$ cat config.mk
export PLATFORM = asap7
export DESIGN_NAME = serial_bridge
export DESIGN_NICKNAME = d
export VERILOG_FILES = /design/src/rtl/serial_bridge.sv
export SDC_FILE = /design/constraint.sdc
export NUM_CORES = 1
export LEC_CHECK = 0
export BUFFER_PORTS_ARGS = -buffer_cell BUFx4_ASAP7_75t_R
export CORE_ASPECT_RATIO = 1.1
export CORE_MARGIN = 1.2
export CORE_UTILIZATION = 40
export CORNER = WC
export DETAILED_ROUTE_END_ITERATION = 10
export GPL_ROUTABILITY_DRIVEN = 0
export PLACE_DENSITY = 0.56
export SYNTH_ARGS = -nofsm -noshare
export SYNTH_HDL_FRONTEND = slang
export SYNTH_SLANG_ARGS = --single-unit
$ cat constraint.sdc
# times in ps, capacitances in fF
create_clock -name clock -period 440 [get_ports clock]
set_input_delay 88 -clock clock [delete_from_list [all_inputs] [get_ports clock]]
set_output_delay 88 -clock clock [all_outputs]
set_load 2 [all_outputs]
$ cat src/rtl/serial_bridge.sv
// Byte-serial bridge: 8N1 UART RX/TX with FWFT receive FIFO and transmit FIFO.
// Optional internal loopback of uart_tx into the receiver with SERIAL_LOOPBACK_EN.
module serial_bridge #(
  parameter int CLKS_PER_BIT = 16,
  parameter int FIFO_AW      = 3
) (
  input  logic       clock,
  input  logic       reset,
  input  logic       uart_rx,
  output logic       uart_tx,
  output logic [7:0] cpu_rx_data,
  output logic       cpu_rx_valid,
  input  logic       cpu_rx_rden,
  input  logic [7:0] cpu_tx_data,
  input  logic       cpu_tx_wren,
  output logic       cpu_tx_ready,
  input  logic       loopback,
  output logic       rx_overrun,
  output logic       rx_frame_err
);

  localparam int DEPTH = 1 << FIFO_AW;
  localparam int HALF  = CLKS_PER_BIT / 2;
  localparam int CW    = $clog2(CLKS_PER_BIT);

  typedef enum logic [1:0] {S_IDLE, S_START, S_DATA, S_STOP} state_t;

  logic rx_src;
`ifdef SERIAL_LOOPBACK_EN
  assign rx_src = loopback ? uart_tx : uart_rx;
`else
  logic unused_loopback;
  assign unused_loopback = loopback;
  assign rx_src = uart_rx;
`endif

  logic rx_meta, rx_sync;

  always_ff @(posedge clock) begin
    if (reset) begin
      rx_meta <= 1'b1;
      rx_sync <= 1'b1;
    end else begin
      rx_meta <= rx_src;
      rx_sync <= rx_meta;
    end
  end

  state_t        rx_state;
  logic [CW-1:0] rx_cnt;
  logic [2:0]    rx_bit;
  logic [7:0]    rx_shift;
  logic          rx_push;

  // Start bit is re-checked at its midpoint; later samples land mid-bit.
  always_ff @(posedge clock) begin
    if (reset) begin
      rx_state     <= S_IDLE;
      rx_cnt       <= '0;
      rx_bit       <= '0;
      rx_shift     <= '0;
      rx_push      <= 1'b0;
      rx_frame_err <= 1'b0;
    end else begin
      rx_push      <= 1'b0;
      rx_frame_err <= 1'b0;
      case (rx_state)
        S_IDLE: begin
          if (!rx_sync) begin
            rx_state <= S_START;
            rx_cnt   <= '0;
          end
        end
        S_START: begin
          if (rx_cnt == CW'(HALF - 1)) begin
            rx_cnt   <= '0;
            rx_bit   <= '0;
            rx_state <= rx_sync ? S_IDLE : S_DATA;
          end else begin
            rx_cnt <= rx_cnt + CW'(1);
          end
        end
        S_DATA: begin
          if (rx_cnt == CW'(CLKS_PER_BIT - 1)) begin
            rx_cnt   <= '0;
            rx_shift <= {rx_sync, rx_shift[7:1]};
            if (rx_bit == 3'd7) rx_state <= S_STOP;
            else                rx_bit   <= rx_bit + 3'd1;
          end else begin
            rx_cnt <= rx_cnt + CW'(1);
          end
        end
        S_STOP: begin
          if (rx_cnt == CW'(CLKS_PER_BIT - 1)) begin
            rx_cnt   <= '0;
            rx_state <= S_IDLE;
            if (rx_sync) rx_push      <= 1'b1;
            else         rx_frame_err <= 1'b1;
          end else begin
            rx_cnt <= rx_cnt + CW'(1);
          end
        end
      endcase
    end
  end

  logic [7:0]     rx_mem [DEPTH];
  logic [FIFO_AW:0] rx_wp, rx_rp;
  logic rx_empty, rx_full, rx_pop, rx_wr;

  assign rx_empty = (rx_wp == rx_rp);
  assign rx_full  = (rx_wp == {~rx_rp[FIFO_AW], rx_rp[FIFO_AW-1:0]});
  assign rx_pop   = cpu_rx_rden && !rx_empty;
  assign rx_wr    = rx_push && (!rx_full || rx_pop);

  always_ff @(posedge clock) begin
    if (rx_wr) rx_mem[rx_wp[FIFO_AW-1:0]] <= rx_shift;
  end

  always_ff @(posedge clock) begin
    if (reset) begin
      rx_wp      <= '0;
      rx_rp      <= '0;
      rx_overrun <= 1'b0;
    end else begin
      if (rx_wr)  rx_wp <= rx_wp + 1'b1;
      if (rx_pop) rx_rp <= rx_rp + 1'b1;
      if (rx_push && !rx_wr) rx_overrun <= 1'b1;
    end
  end

  assign cpu_rx_valid = !rx_empty;
  assign cpu_rx_data  = rx_empty ? 8'h00 : rx_mem[rx_rp[FIFO_AW-1:0]];

  logic [7:0]       tx_mem [DEPTH];
  logic [FIFO_AW:0] tx_wp, tx_rp;
  logic tx_empty, tx_full, tx_push, tx_pop;

  state_t        tx_state;
  logic [CW-1:0] tx_cnt;
  logic [2:0]    tx_bit;
  logic [7:0]    tx_shift;

  assign tx_empty     = (tx_wp == tx_rp);
  assign tx_full      = (tx_wp == {~tx_rp[FIFO_AW], tx_rp[FIFO_AW-1:0]});
  assign tx_push      = cpu_tx_wren && !tx_full;
  assign cpu_tx_ready = !tx_full;
  // Popping at the end of STOP chains frames without an idle gap.
  assign tx_pop = !tx_empty && ((tx_state == S_IDLE) ||
                  ((tx_state == S_STOP) && (tx_cnt == CW'(CLKS_PER_BIT - 1))));

  always_ff @(posedge clock) begin
    if (tx_push) tx_mem[tx_wp[FIFO_AW-1:0]] <= cpu_tx_data;
  end

  always_ff @(posedge clock) begin
    if (reset) begin
      tx_wp <= '0;
      tx_rp <= '0;
    end else begin
      if (tx_push) tx_wp <= tx_wp + 1'b1;
      if (tx_pop)  tx_rp <= tx_rp + 1'b1;
    end
  end

  always_ff @(posedge clock) begin
    if (reset) begin
      tx_state <= S_IDLE;
      tx_cnt   <= '0;
      tx_bit   <= '0;
      tx_shift <= '0;
      uart_tx  <= 1'b1;
    end else begin
      case (tx_state)
        S_IDLE: begin
          if (tx_pop) begin
            tx_shift <= tx_mem[tx_rp[FIFO_AW-1:0]];
            tx_state <= S_START;
            tx_cnt   <= '0;
            uart_tx  <= 1'b0;
          end
        end
        S_START: begin
          if (tx_cnt == CW'(CLKS_PER_BIT - 1)) begin
            tx_cnt   <= '0;
            tx_bit   <= '0;
            tx_state <= S_DATA;
            uart_tx  <= tx_shift[0];
          end else begin
            tx_cnt <= tx_cnt + CW'(1);
          end
        end
        S_DATA: begin
          if (tx_cnt == CW'(CLKS_PER_BIT - 1)) begin
            tx_cnt <= '0;
            if (tx_bit == 3'd7) begin
              tx_state <= S_STOP;
              uart_tx  <= 1'b1;
            end else begin
              tx_bit   <= tx_bit + 3'd1;
              tx_shift <= {1'b0, tx_shift[7:1]};
              uart_tx  <= tx_shift[1];
            end
          end else begin
            tx_cnt <= tx_cnt + CW'(1);
          end
        end
        S_STOP: begin
          if (tx_cnt == CW'(CLKS_PER_BIT - 1)) begin
            tx_cnt <= '0;
            if (tx_pop) begin
              tx_shift <= tx_mem[tx_rp[FIFO_AW-1:0]];
              tx_state <= S_START;
              uart_tx  <= 1'b0;
            end else begin
              tx_state <= S_IDLE;
            end
          end else begin
            tx_cnt <= tx_cnt + CW'(1);
          end
        end
      endcase
    end
  end

endmodule
## After elaboration in Yosys (flattened, before gate mapping)

Memories as Yosys holds them, arrays and structs flattened. A register that Yosys moved wholly into a read port is not among the register bits.
Index checks and enable logic that the tools add are counted.

| storage, ports and cells | value |
|---|---|
| register bits after elaboration | 56 |
| memory bits (writable) | 128 |
| input bits | 14 |
| word-level logic and storage cells | 138 |
| memories | 2 |

| cells by class | value |
|---|---|
| add/sub/neg operators | 8 |
| equal/unequal tests | 27 |
| mux-type cells | 51 |
| bitwise gates (word level) | 4 |
| reduce and logical (&&, ||, !) cells | 28 |

Memory list:

| name | words | width | rd ports | clocked after Yosys merged registers in | wr ports | line | RTL |
|---|---|---|---|---|---|---|---|
| rx_mem | 8 | 8 | 1 | 1 | 1 | 107 | `logic [7:0] rx_mem [DEPTH];` |
| tx_mem | 8 | 8 | 1 | 1 | 1 | 135 | `logic [7:0] tx_mem [DEPTH];` |

Operator list:

| kind | count |
|---|---|
| $mux W8 | 5 |
| $mux W3 | 10 |
| $add A4 B1 Y4 const B | 6 |
| $pmux W8 S3 | 1 |
| $mux W2 | 11 |
| $ne A2 B2 Y1 const B | 11 |
| $mux W4 | 5 |
| $eq A4 B4 Y1 | 4 |
| $pmux W2 S4 | 2 |
| $mux W1 | 12 |
| $pmux W3 S2 | 2 |
| $pmux W4 S3 | 1 |
| $reduce_and A4 Y1 | 3 |
| $reduce_and A5 Y1 | 2 |
| $eq A2 B2 Y1 const B | 4 |
| $eq A4 B4 Y1 const B | 2 |
| $pmux W4 S2 | 1 |
| $add A3 B1 Y3 const B | 2 |
| $eq A3 B3 Y1 const B | 2 |
| $logic_and A1 B1 Y1 | 6 |
| $reduce_or A3 Y1 | 2 |
| $logic_not A1 Y1 | 5 |
| $eq A2 B1 Y1 const B | 2 |
| $eq A4 B3 Y1 const B | 1 |
| 10 further kinds | 16 |

## Logic depth before layout (Yosys ltp)

Gate-level depths: netlist of the first run.

| logic depth | value |
|---|---|
| depth after elaboration | 7 |
| gate-level depth with buffers | 9 |

## Worst setup path before layout of the first run

No wires, ideal clock.

| timing | value |
|---|---|
| kind | reg2reg |
| from | reg tx_cnt[0] |
| to | reg tx_shift[1] |
| setup time | 27.3 ps |
| data arrival time | 430.0 ps |
| slack | -17.3 ps |
| cell stages (with the launch flop) | 9 |
| path buffers | 3 |
| cell sequence | DFFHQNx1 > OR4x1 > BUFx2 > OR4x1 > OA21x2 > BUFx6f > NAND2x1 > OA211x2 > BUFx3 |

| between the ends | value |
|---|---|
| cells in the longest elaborated chain, start to end | 7 |

Ends and longest elaborated chain:

| item | line | RTL |
|---|---|---|
| start: declaration | 140 | `logic [CW-1:0] tx_cnt;` |
| start signal: assignment | 190 | `tx_cnt <= tx_cnt + CW'(1);` |
| start signal: assignment | 205 | `tx_cnt <= tx_cnt + CW'(1);` |
| start signal: assignment | 219 | `tx_cnt <= tx_cnt + CW'(1);` |
| $eq A4 B4 Y1 (*) | 150, 194, 209 |  |
| $logic_and A1 B1 Y1 | 150 | `((tx_state == S_STOP) && (tx_cnt == CW'(CLKS_PER_BIT - 1))));` |
| $logic_or A1 B1 Y1 | 149 | `assign tx_pop = !tx_empty && ((tx_state == S_IDLE) \|\|` |
| $logic_and A1 B1 Y1 | 149 |  |
| $mux W8 (2 in a row) | n/a |  |
| $pmux W8 S3 | n/a |  |
| end signal: assignment | 177 | `tx_shift <= tx_mem[tx_rp[FIFO_AW-1:0]];` |
| end signal: assignment | 201 | `tx_shift <= {1'b0, tx_shift[7:1]};` |
| end signal: assignment | 212 | `tx_shift <= tx_mem[tx_rp[FIFO_AW-1:0]];` |
| end: declaration | 142 | `logic [7:0] tx_shift;` |

Mark *: on every way between the ends. The rest lies on a longest branch, timed or not. The select of a mux whose other input is x is not followed.
A chain may end at the register's enable or synchronous reset.

==> summary.txt, run 1 <==
Synthesis
  • XOR/XNOR share of the synthesized area: 0.0202
  • Sequential-to-total area share from yosys stat: 0.411
  • Syn Area/Cell: 0.129 um^2
  • Fraction of registers with async set/reset: 0
  • Syn_nets: 1059
  • Share of Yosys cell area claimed by the top area cell type: 0.411
  • Compound-cell area share of the yosys netlist: 0.224
  • Synth area leader: DFFHQNx1
  • Syn Std Cell Area: about 130 um^2
  • Syn Inst Count: approximately 1000
  • Post-synthesis adder-cell area fraction: 0
  • Primary FF master, synth: DFFHQNx1
  • #FFs+latches synth: between 150 and 200
  • Simple-Gate Fraction of Synth Area: 0.249
  • Netlist cell types: 35
  • Largest cells by area after synthesis: DFFHQNx1 (41%), NAND2x1 (9.4%), OA211x2 (6.9%)
  • Yosys warnings: 1
  • Largest family of logic cells by synthesized area: simple AND/OR/NAND/NOR gates

Status
  • Status: finished with violations
  • Violated checks: negative setup slack

Place
  • Buffers on Ports: 25
  • HPWL after DPL: 1620 um
  • Pre-CTS setup slack: between 5 and 6 ps
  • Placed inst area: around 140 um^2

Drt
  • Initial DRT Pass Iterations: 4
  • Routed vias: 8747
  • Post-route ant nets: 0
  • Avg WL per Cell: approximately 2.1 um
  • WL final: 2610 um
  • # DRC: 0
  • Vias per Instance: around 7
  • Number of DRC markers in iteration 0: about 210

Worst hold path
  • Worst hold path class: input port to register

Timing
  • Tcrit/Tclk final: 1.32
  • Slew @ Worst Pin: 205 ps
  • Max Slew Vio Count: 0
  • Max_slew headroom: 0.358
  • Final Hold Fails: 0
  • Max Clk Rate: 1720 MHz
  • Final Skew: 9.82 ps
  • Hold slack: about 11 ps
  • Unrepaired setup endpoints after global routing: yes
  • # setup viols final: 36
  • Final worst setup slack: -140 ps
  • Final critical-path required period: about 580 ps

Worst setup path
  • Critical Path AT: about 500 ps
  • Worst path max stage delay: between 100 and 150 ps
  • Worst setup EP type: output pin
  • Crit-path slowest cell: DFFHQNx3
  • Reg2reg setup slack: -13 ps
  • R2r startpoint: rx_rp[3]
  • R2R depth: 8
  • Req. time, crit path: between 300 and 400 ps
  • CP max FO: 20
  • Kind of critical path: register to output pin
  • FF-to-FF End: rx_mem[7][0]
  • Crit path cell chain: BUFx6f -> NAND2x1 -> OA211x2 -> OR3x1 -> AND3x1 -> BUFx4
  • Crit path launch type: register
  • Worst setup path endpoint: cpu_rx_data[2]

Finish
  • Most common cell after layout, fill and taps aside: DFFHQNx1
  • # fillers: about 1700
  • Area grow syn2layout: 12.7%
  • Register area: roughly 55 um^2
  • Inserted Diodes: 0
  • Post-route cell area: 152 um^2
  • Most frequent cells in the layout: DFFHQNx1 (188), NAND2x1 (131), INVx1 (99)
  • Nets: 1105
  • Area occupied by multi-input gates: between 60 and 70 um^2
  • Share of post-route cells with drive strength above 1: 0.390

Run
  • Max Cap Violations: 0

CTS
  • Clock slew at reported path FFs: 31 ps
  • H-tree levels: 4
  • Max clock buf depth: 2
  • Clock Latency Late Sink: between 100 and 150 ps
  • Sink Count: between 150 and 200
  • CTS buffer count: 17
  • CTS tree: built
  • CTS Root Cell: BUFx4

Global routing
  • Pin count of the biggest net entering global routing: 33
  • First-pass GRT wire length: between 3000 and 4000 um
  • Number of global-route vias before repair: 7680
  • Overall Global Routing Usage: 0.0689
  • GR Overflow Total: 0

Power and ir drop
  • Net Switching: approximately 0.34 mW
  • Power share of the clock group: 0.300
  • Peak VDD IR: 0.00288 V
  • PD cells: 7680 nW/um^2
  • Leak: 2060 nW
  • Combinational share of power: 0.253
  • Seq pwr share: 0.447
  • Internal power: 0.821 mW
  • Sw Share: 0.295

Die
  • Site row count: 70
  • Die Ht: 21.7 um
  • Area of the die: roughly 430 um^2
  • Starting Density: 0.409
  • IO Count: 27
  • Die width: between 15 and 20 um
  • Core Region: between 300 and 400 um^2
==> kinds of logic after synthesis <==
family / Yosys count
AO/OA/AOI/OAI: 280
buffers and inverters: 198
AND/OR/NAND/NOR: 360
XOR/XNOR: 17
flip-flops: 190
==> how the worst min path moves through the flow <==
| stage | to | start | slack [ps] | depth (start not counted) |
|---|---|---|---|---|
| after floorplan | rx_sync | rx_meta | 67 | 1 |
| after global placement | rx_sync | rx_meta | 68 | 1 |
| after detailed placement | rx_sync | rx_meta | 69 | 1 |
| after CTS | rx_meta | uart_rx | 0.1 | 2 |
| after global routing | tx_mem[6][0] | cpu_tx_data[0] | 2 | 2 |
| final | tx_mem[2][0] | cpu_tx_data[0] | 11 | 2 |
==> synthesized netlist by cell type (38+ instances only) <==
cell      number
INVx1        101
AND2x2        58
AO21x1        53
NAND2x1      145
OA21x2        77
NOR2x1        48
AOI21x1       40
OR3x1         38
DFFHQNx1     190
OA211x2       80
BUFx2         55
==> worst max-delay path, delay by kind of cell, from the launching register on <==
kind                   cells  cell delay (ps)
AO/OA/AOI/OAI              1               57
buffers and inverters      2               92
flip-flops                 1              110
AND/OR/NAND/NOR            3               97
==> flip-flops by register name, indices dropped and copies added, names as in the netlist, 2 cells and up, named ones only <==
register	flops
tx_bit	3
tx_mem	64
rx_mem	64
tx_rp	4
rx_wp	4
tx_wp	4
tx_shift	8
tx_state	2
tx_cnt	4
rx_state	2
rx_cnt	4
rx_bit	3
rx_shift	8
rx_rp	4
==> what timing repair did <==
item	CTS	global route
hold buffers	1	1
setup endpoints to repair	10	103
setup buffers	9	23
pin swaps	7	14
gates cloned	1	10
hold endpoints to repair	5	1
resized for setup	14	45
==> area by class of cell <==
| type | instances | area share |
|---|---|---|
| Tap cell | 140 | 0.0269 |
| Clock buffer | 19 | 0.0258 |
| Inverter | 102 | 0.0299 |
| Timing Repair Buffer | 118 | 0.0757 |
| Clock inverter | 13 | 0.0246 |
| Multi-Input combinational cell | 662 | 0.452 |
| Sequential cell | 190 | 0.365 |
==> routing by layer <==
layer	wire, um	vias to the layer above	global-route usage
M1	-	3577	-
M6	0	0	0
M4	132	39	0.0171
M5	29	0	0.0130
M2	1070	4876	0.158
M7	0	-	0
M3	1380	255	0.145
==> power by group through the flow <==
stage                     Combinational, mW  Sequential [mW]  Clock (mW)
after floorplan                       0.273            0.536           0
after global routing                  0.312            0.525       0.368
final                                 0.295            0.522       0.351
after detailed placement              0.292            0.536           0
after global placement                0.291            0.537           0
after CTS                             0.294            0.522       0.355
==> metrics by stage <==
step / total power [mW] / utilization / TNS (ps) / instances
CTS: 1.17 / 0.446 / -1258 / 1212
floorplan: 0.808 / - / -30.2 / 1045
global route: 1.20 / 0.461 / -1789 / 1244
finish: 1.17 / 0.461 / -1369 / 1244
global placement: 0.828 / 0.420 / 0 / 1169
detailed placement: 0.829 / 0.420 / 0 / 1169
Note: power is estimated with default switching activity, not from simulation.
==> run 2, diff against run 1 <==
- CORE_MARGIN: 1.2 -> 2
==> run 2 against run 1 <==
The flow still finishes with violations (negative setup slack). Die area rose by 16%. Register-to-register slack worse by 25 ps. Final cell count fell by 0.64%. Design area shrank 1.6%. Core utilization is 0.73 points lower. Non-clock buffer count is 7 lower. Clock-buffer cell count rose by 4. Critical path depth down 1. Sequential share of layout area grew 0.59 points. Clock skew fell by 0.47 ps. Global-route usage decreased by 0.98 points. Via count fell by 2.0%.
==> summary.txt, run 2 (synthesis gave the netlist of run 1 again) <==
Status
  • Status: finished with violations
  • Violated checks: negative setup slack

Place
  • Pre-CTS setup slack: -0.887 ps
  • Buffers on Ports: 25
  • HPWL after DPL: about 1600 um
  • Placed cells: approximately 1200

Die
  • Die Ht: ~23 um
  • Site row count: 70
  • IO Count: 27
  • Die width: 21.5 um
  • Starting Density: 0.409
  • Core Region: around 330 um^2
  • Area of the die: around 500 um^2

Timing
  • Final critical-path required period: ~570 ps
  • Slew @ Worst Pin: 181 ps
  • Max Clk Rate: 1750 MHz
  • Final Skew: a little over 9 ps
  • Final worst setup slack: -132 ps
  • Sum of negative setup slack: -2380 ps
  • Final Hold Fails: 0
  • Max_slew headroom: 0.435
  • Unrepaired setup endpoints after global routing: yes
  • Max Slew Vio Count: 0
  • Hold slack: ~13 ps
  • Tcrit/Tclk final: 1.30
  • # setup viols final: 77

Power and ir drop
  • Sw Share: 0.272
  • Net Switching: between 0.3 and 0.4 mW
  • Power share of the clock group: 0.310
  • Internal power: 0.859 mW
  • Tot Pwr: 1.18 mW
  • PD cells: 7900 nW/um^2
  • Seq pwr share: 0.442
  • Combinational share of power: 0.248
  • Peak VDD IR: 0.00285 V
  • Leak: 2050 nW

Drt
  • WL final: 2540 um
  • Initial DRT Pass Iterations: 4
  • Post-route ant nets: 0
  • M2 WL: 1100 um
  • Number of DRC markers in iteration 0: slightly above 200
  • M4 routed WL: 104 um
  • # DRC: 0
  • M3 Routed Length: between 1000 and 1500 um
  • Routed vias: around 8600
  • Avg WL per Cell: between 2 and 2.5 um
  • Vias per Instance: a little under 7

Worst setup path
  • Worst path max stage delay: 125 ps
  • Buf/Inv on CP: 2
  • Critical Path AT: 484 ps
  • Crit path cell chain: BUFx6f -> OA211x2 -> OR3x1 -> AND3x1 -> BUFx4
  • CP max FO: 20
  • Req. time, crit path: between 300 and 400 ps
  • CP delay by family, top: flip-flops
  • Crit-path slowest cell: DFFHQNx3
  • Crit path launch type: register
  • Kind of critical path: register to output pin
  • Worst setup EP type: output pin

Finish
  • Inserted Diodes: 0
  • Most common cell after layout, fill and taps aside: DFFHQNx1
  • Most frequent cells in the layout: DFFHQNx1 (188), NAND2x1 (143), INVx1 (99)
  • Share of post-route cells with drive strength above 1: 0.375
  • Finished Layout Cells: around 1200
  • Area grow syn2layout: 10.9%
  • Nets: 1097

Run
  • Max Cap Violations: 0

CTS
  • Max clock buf depth: 2
  • H-tree levels: 4
  • CTS buffer count: 17
  • CTS Root Cell: BUFx4
  • Clock Latency Late Sink: between 100 and 150 ps
  • Clock slew at reported path FFs: between 20 and 30 ps
  • Sink Count: 190
  • CTS tree: built

Global routing
  • Number of global-route vias before repair: around 7600
  • GR Overflow Total: 0
  • Pin count of the biggest net entering global routing: 36
  • Overall Global Routing Usage: 0.0591
  • First-pass GRT wire length: 3820 um

Worst hold path
  • Worst hold path class: input port to register
-- run 2: cell count changes in the layout (fill, tap and decap cells not counted), sizes merged --
cell / delta
BUF: -3
INV: +3
OR5: +1
CKINVDC: -7
AND5: -2
-- run 2: what timing repair did --
action                                  in CTS  in global routing
setup buffers                               11                 21
hold buffers                                 0                  1
resized for setup                           21                 32
hold endpoints to repair                     0                  1
pin swaps                                    8                 16
endpoints found under the setup margin      25                108
gates cloned                                 3                  4
-- run 2: per-layer routing --
metal  vias up  GRT usage  part of all wire
M1        3557          -                 -
M2        4737      0.137              0.43
M3         252      0.123              0.51
M4          25     0.0143             0.041
M5           0     0.0113             0.013
M6           0          0                 0
M7           -          0                 0
-- run 2: per-stage QoR --
step | instance area [um^2] | util
floorplan | 135 | -
global placement | 138 | 0.418
detailed placement | 138 | 0.418
CTS | 146 | 0.443
global route | 150 | 0.454
finish | 150 | 0.454
-- run 2: cell type report --
type / instances / area (um^2)
fillers: 1637 / 180
multi-input cells: 661 / 67.7
flip-flops and latches: 190 / 55.4
repair buffers: 111 / 11.1
clock buffers: 23 / 5.21
inverters: 102 / 4.55
well taps: 140 / 4.08
clock inverters: 9 / 1.57
-- run 2: final timing paths --
kind	slack, ps	endpoint	depth (start not counted)	start
max	-132	cpu_rx_data[2]	5	register
min	13	tx_mem[6][0]	2	cpu_tx_data[0]
max reg2reg	-38	rx_mem[5][5]	9	rx_rp[3]
min reg2reg	68	rx_sync	1	rx_meta
-- run 2: power groups by stage --
| stage | Sequential (mW) | Clock (mW) | Combinational [mW] |
|---|---|---|---|
| global placement | 0.537 | 0 | 0.289 |
| floorplan | 0.536 | 0 | 0.273 |
| detailed placement | 0.536 | 0 | 0.290 |
| finish | 0.522 | 0.367 | 0.293 |
| global route | 0.525 | 0.385 | 0.309 |
| CTS | 0.522 | 0.372 | 0.291 |
==> run 3, diff against run 2 <==
- CTS_BUF_LIST: not set -> BUFx2_ASAP7_75t_R
- CTS_CLUSTER_SIZE: not set -> 40
==> run 3 against run 2 <==
The run still ends with negative setup slack unresolved. Worst setup slack got worse by 30 ps. First-iteration DRC count rose by 11%. Clock skew up 6.3 ps. Clock power decreased by 46%. Flip-flop and latch count stayed put. Register-to-register slack improved by 9 ps. Power is 13% lower. Global-route usage rose by 0.12 points. Sequential share of layout area is 0.20 points lower. Critical path type unchanged. Highest routed layer unchanged.
==> summary.txt, run 3 (synthesis gave the netlist of run 1 again) <==
Global routing
  • Overall Global Routing Usage: 0.0603
  • GR Overflow Total: 0
  • Pin count of the biggest net entering global routing: 36
  • Number of global-route vias before repair: roughly 7700
  • First-pass GRT wire length: 3900 um

Timing
  • Final critical-path required period: between 600 and 700 ps
  • Final worst setup slack: -162 ps
  • Max Clk Rate: between 1500 and 2000 MHz
  • Tcrit/Tclk final: 1.37
  • Slew @ Worst Pin: between 200 and 250 ps
  • Unrepaired setup endpoints after global routing: yes
  • Max Slew Vio Count: 0
  • Max_slew headroom: 0.313
  • Final Skew: approximately 16 ps
  • Sum of negative setup slack: -2025 ps
  • # setup viols final: 43
  • Final Hold Fails: 0

Drt
  • Routed vias: 8819
  • M2 WL: between 1000 and 1500 um
  • Initial DRT Pass Iterations: 4
  • WL final: roughly 2700 um
  • Number of DRC markers in iteration 0: 230
  • M4 routed WL: between 100 and 150 um
  • M3 Routed Length: around 1400 um
  • Avg WL per Cell: between 2 and 2.5 um
  • Vias per Instance: roughly 7
  • Post-route ant nets: 0
  • # DRC: 0

Place
  • Placed cells: between 1000 and 1500
  • HPWL after DPL: roughly 1600 um
  • Buffers on Ports: 25
  • Placed inst area: ~140 um^2

Die
  • Die Ht: roughly 23 um
  • IO Count: 27
  • Starting Density: 0.409
  • Die width: about 22 um
  • Site row count: 70
  • Area of the die: 500 um^2
  • Core Region: 330 um^2

Status
  • Status: finished with violations
  • Violated checks: negative setup slack

Worst setup path
  • CP delay by family, top: flip-flops
  • Worst path max stage delay: 141 ps
  • Buf/Inv on CP: 2
  • Crit path launch type: register
  • CP Depth: 5
  • R2r startpoint: rx_rp[3]
  • Crit-path slowest cell: DFFHQNx3
  • Crit path cell chain: BUFx6f -> OA211x2 -> OR3x1 -> AND3x1 -> BUFx4
  • R2R depth: 8
  • Worst setup EP type: output pin
  • CP max FO: 20
  • Req. time, crit path: about 350 ps
  • Kind of critical path: register to output pin
  • Critical Path AT: 514 ps

CTS
  • Clock slew at reported path FFs: 85 ps
  • Max clock buf depth: 2
  • Clock Latency Late Sink: around 140 ps
  • Sink Count: 190
  • H-tree levels: 4
  • CTS buffer count: 17
  • CTS tree: built
  • CTS Root Cell: BUFx2

Worst hold path
  • Worst hold stages: 3
  • Worst hold path class: input port to register
  • HP Start: cpu_tx_data[4]

Power and ir drop
  • Leak: slightly above 2000 nW
  • Peak VDD IR: just over 0.002 V
  • Tot Pwr: between 1 and 1.5 mW
  • PD cells: ~6900 nW/um^2

Finish
  • # fillers: about 1700
  • Most frequent cells in the layout: DFFHQNx1 (188), NAND2x1 (124), INVx1 (97)
  • Final Core Density: 0.456
  • Inserted Diodes: 0
  • Post-route cell area: between 150 and 200 um^2
  • Area grow syn2layout: 11.5%
  • Most common cell after layout, fill and taps aside: DFFHQNx1
  • Finished Layout Cells: around 1300
  • Share of post-route cells with drive strength above 1: 0.411
  • Nets: 1123

Run
  • Max Cap Violations: 0
[run 3: what timing repair did]
item / CTS / global route
setup buffers: 18 / 24
pin swaps: 11 / 14
endpoints found under the setup margin: 71 / 119
hold endpoints to repair: 64 / 25
gates resized for setup: 21 / 72
gates cloned: 3 / 7
hold buffers: 9 / 9
[run 3: tightest hold or removal path, cell delays in order]
cell,delay [ps]
BUFx2,23
BUFx4,46
AO21x1,35
[run 3: area by class of cell]
type                            instances  area [um^2]  area share
Clock buffer                           17         1.24     0.00824
Clock inverter                         15         2.01      0.0134
Inverter                              102         4.58      0.0304
Multi-Input combinational cell        664         70.0       0.466
Sequential cell                       190         55.4       0.369
Tap cell                              140         4.08      0.0271
Timing Repair Buffer                  134         13.0      0.0865
[run 3: stage by stage]
stage | hold WS (ps) | setup slack (ps)
CTS | 0.442 | -166
floorplan | 67.4 | -3.92
detailed placement | 68.4 | -0.887
finish | 15.7 | -162
global placement | 67.5 | 1.56
global route | -1.55 | -186
[run 3: worst paths after layout]
check | to | slack [ps]
worst max-delay path | cpu_rx_data[2] | -162
worst min-delay path | tx_mem[6][4] | 16
worst max register to register | rx_mem[1][1] | -29
worst min register to register | rx_sync | 65
[run 3: routing by layer]
| layer | global-route usage | vias up | share of wire |
|---|---|---|---|
| M2 | 0.142 | 4912 | 0.43 |
| M7 | 0 | - | 0 |
| M4 | 0.0132 | 23 | 0.040 |
| M1 | - | 3623 | - |
| M6 | 0 | 0 | 0 |
| M3 | 0.124 | 261 | 0.52 |
| M5 | 0.0113 | 0 | 0.011 |
[run 3: where the power goes]
| part | total, mW | leakage, nW | internal [mW] | switching, mW |
|---|---|---|---|---|
| Combinational | 0.311 | 1450 | 0.176 | 0.133 |
| Clock | 0.200 | 38.4 | 0.0485 | 0.151 |
| Sequential | 0.520 | 555 | 0.485 | 0.0348 |
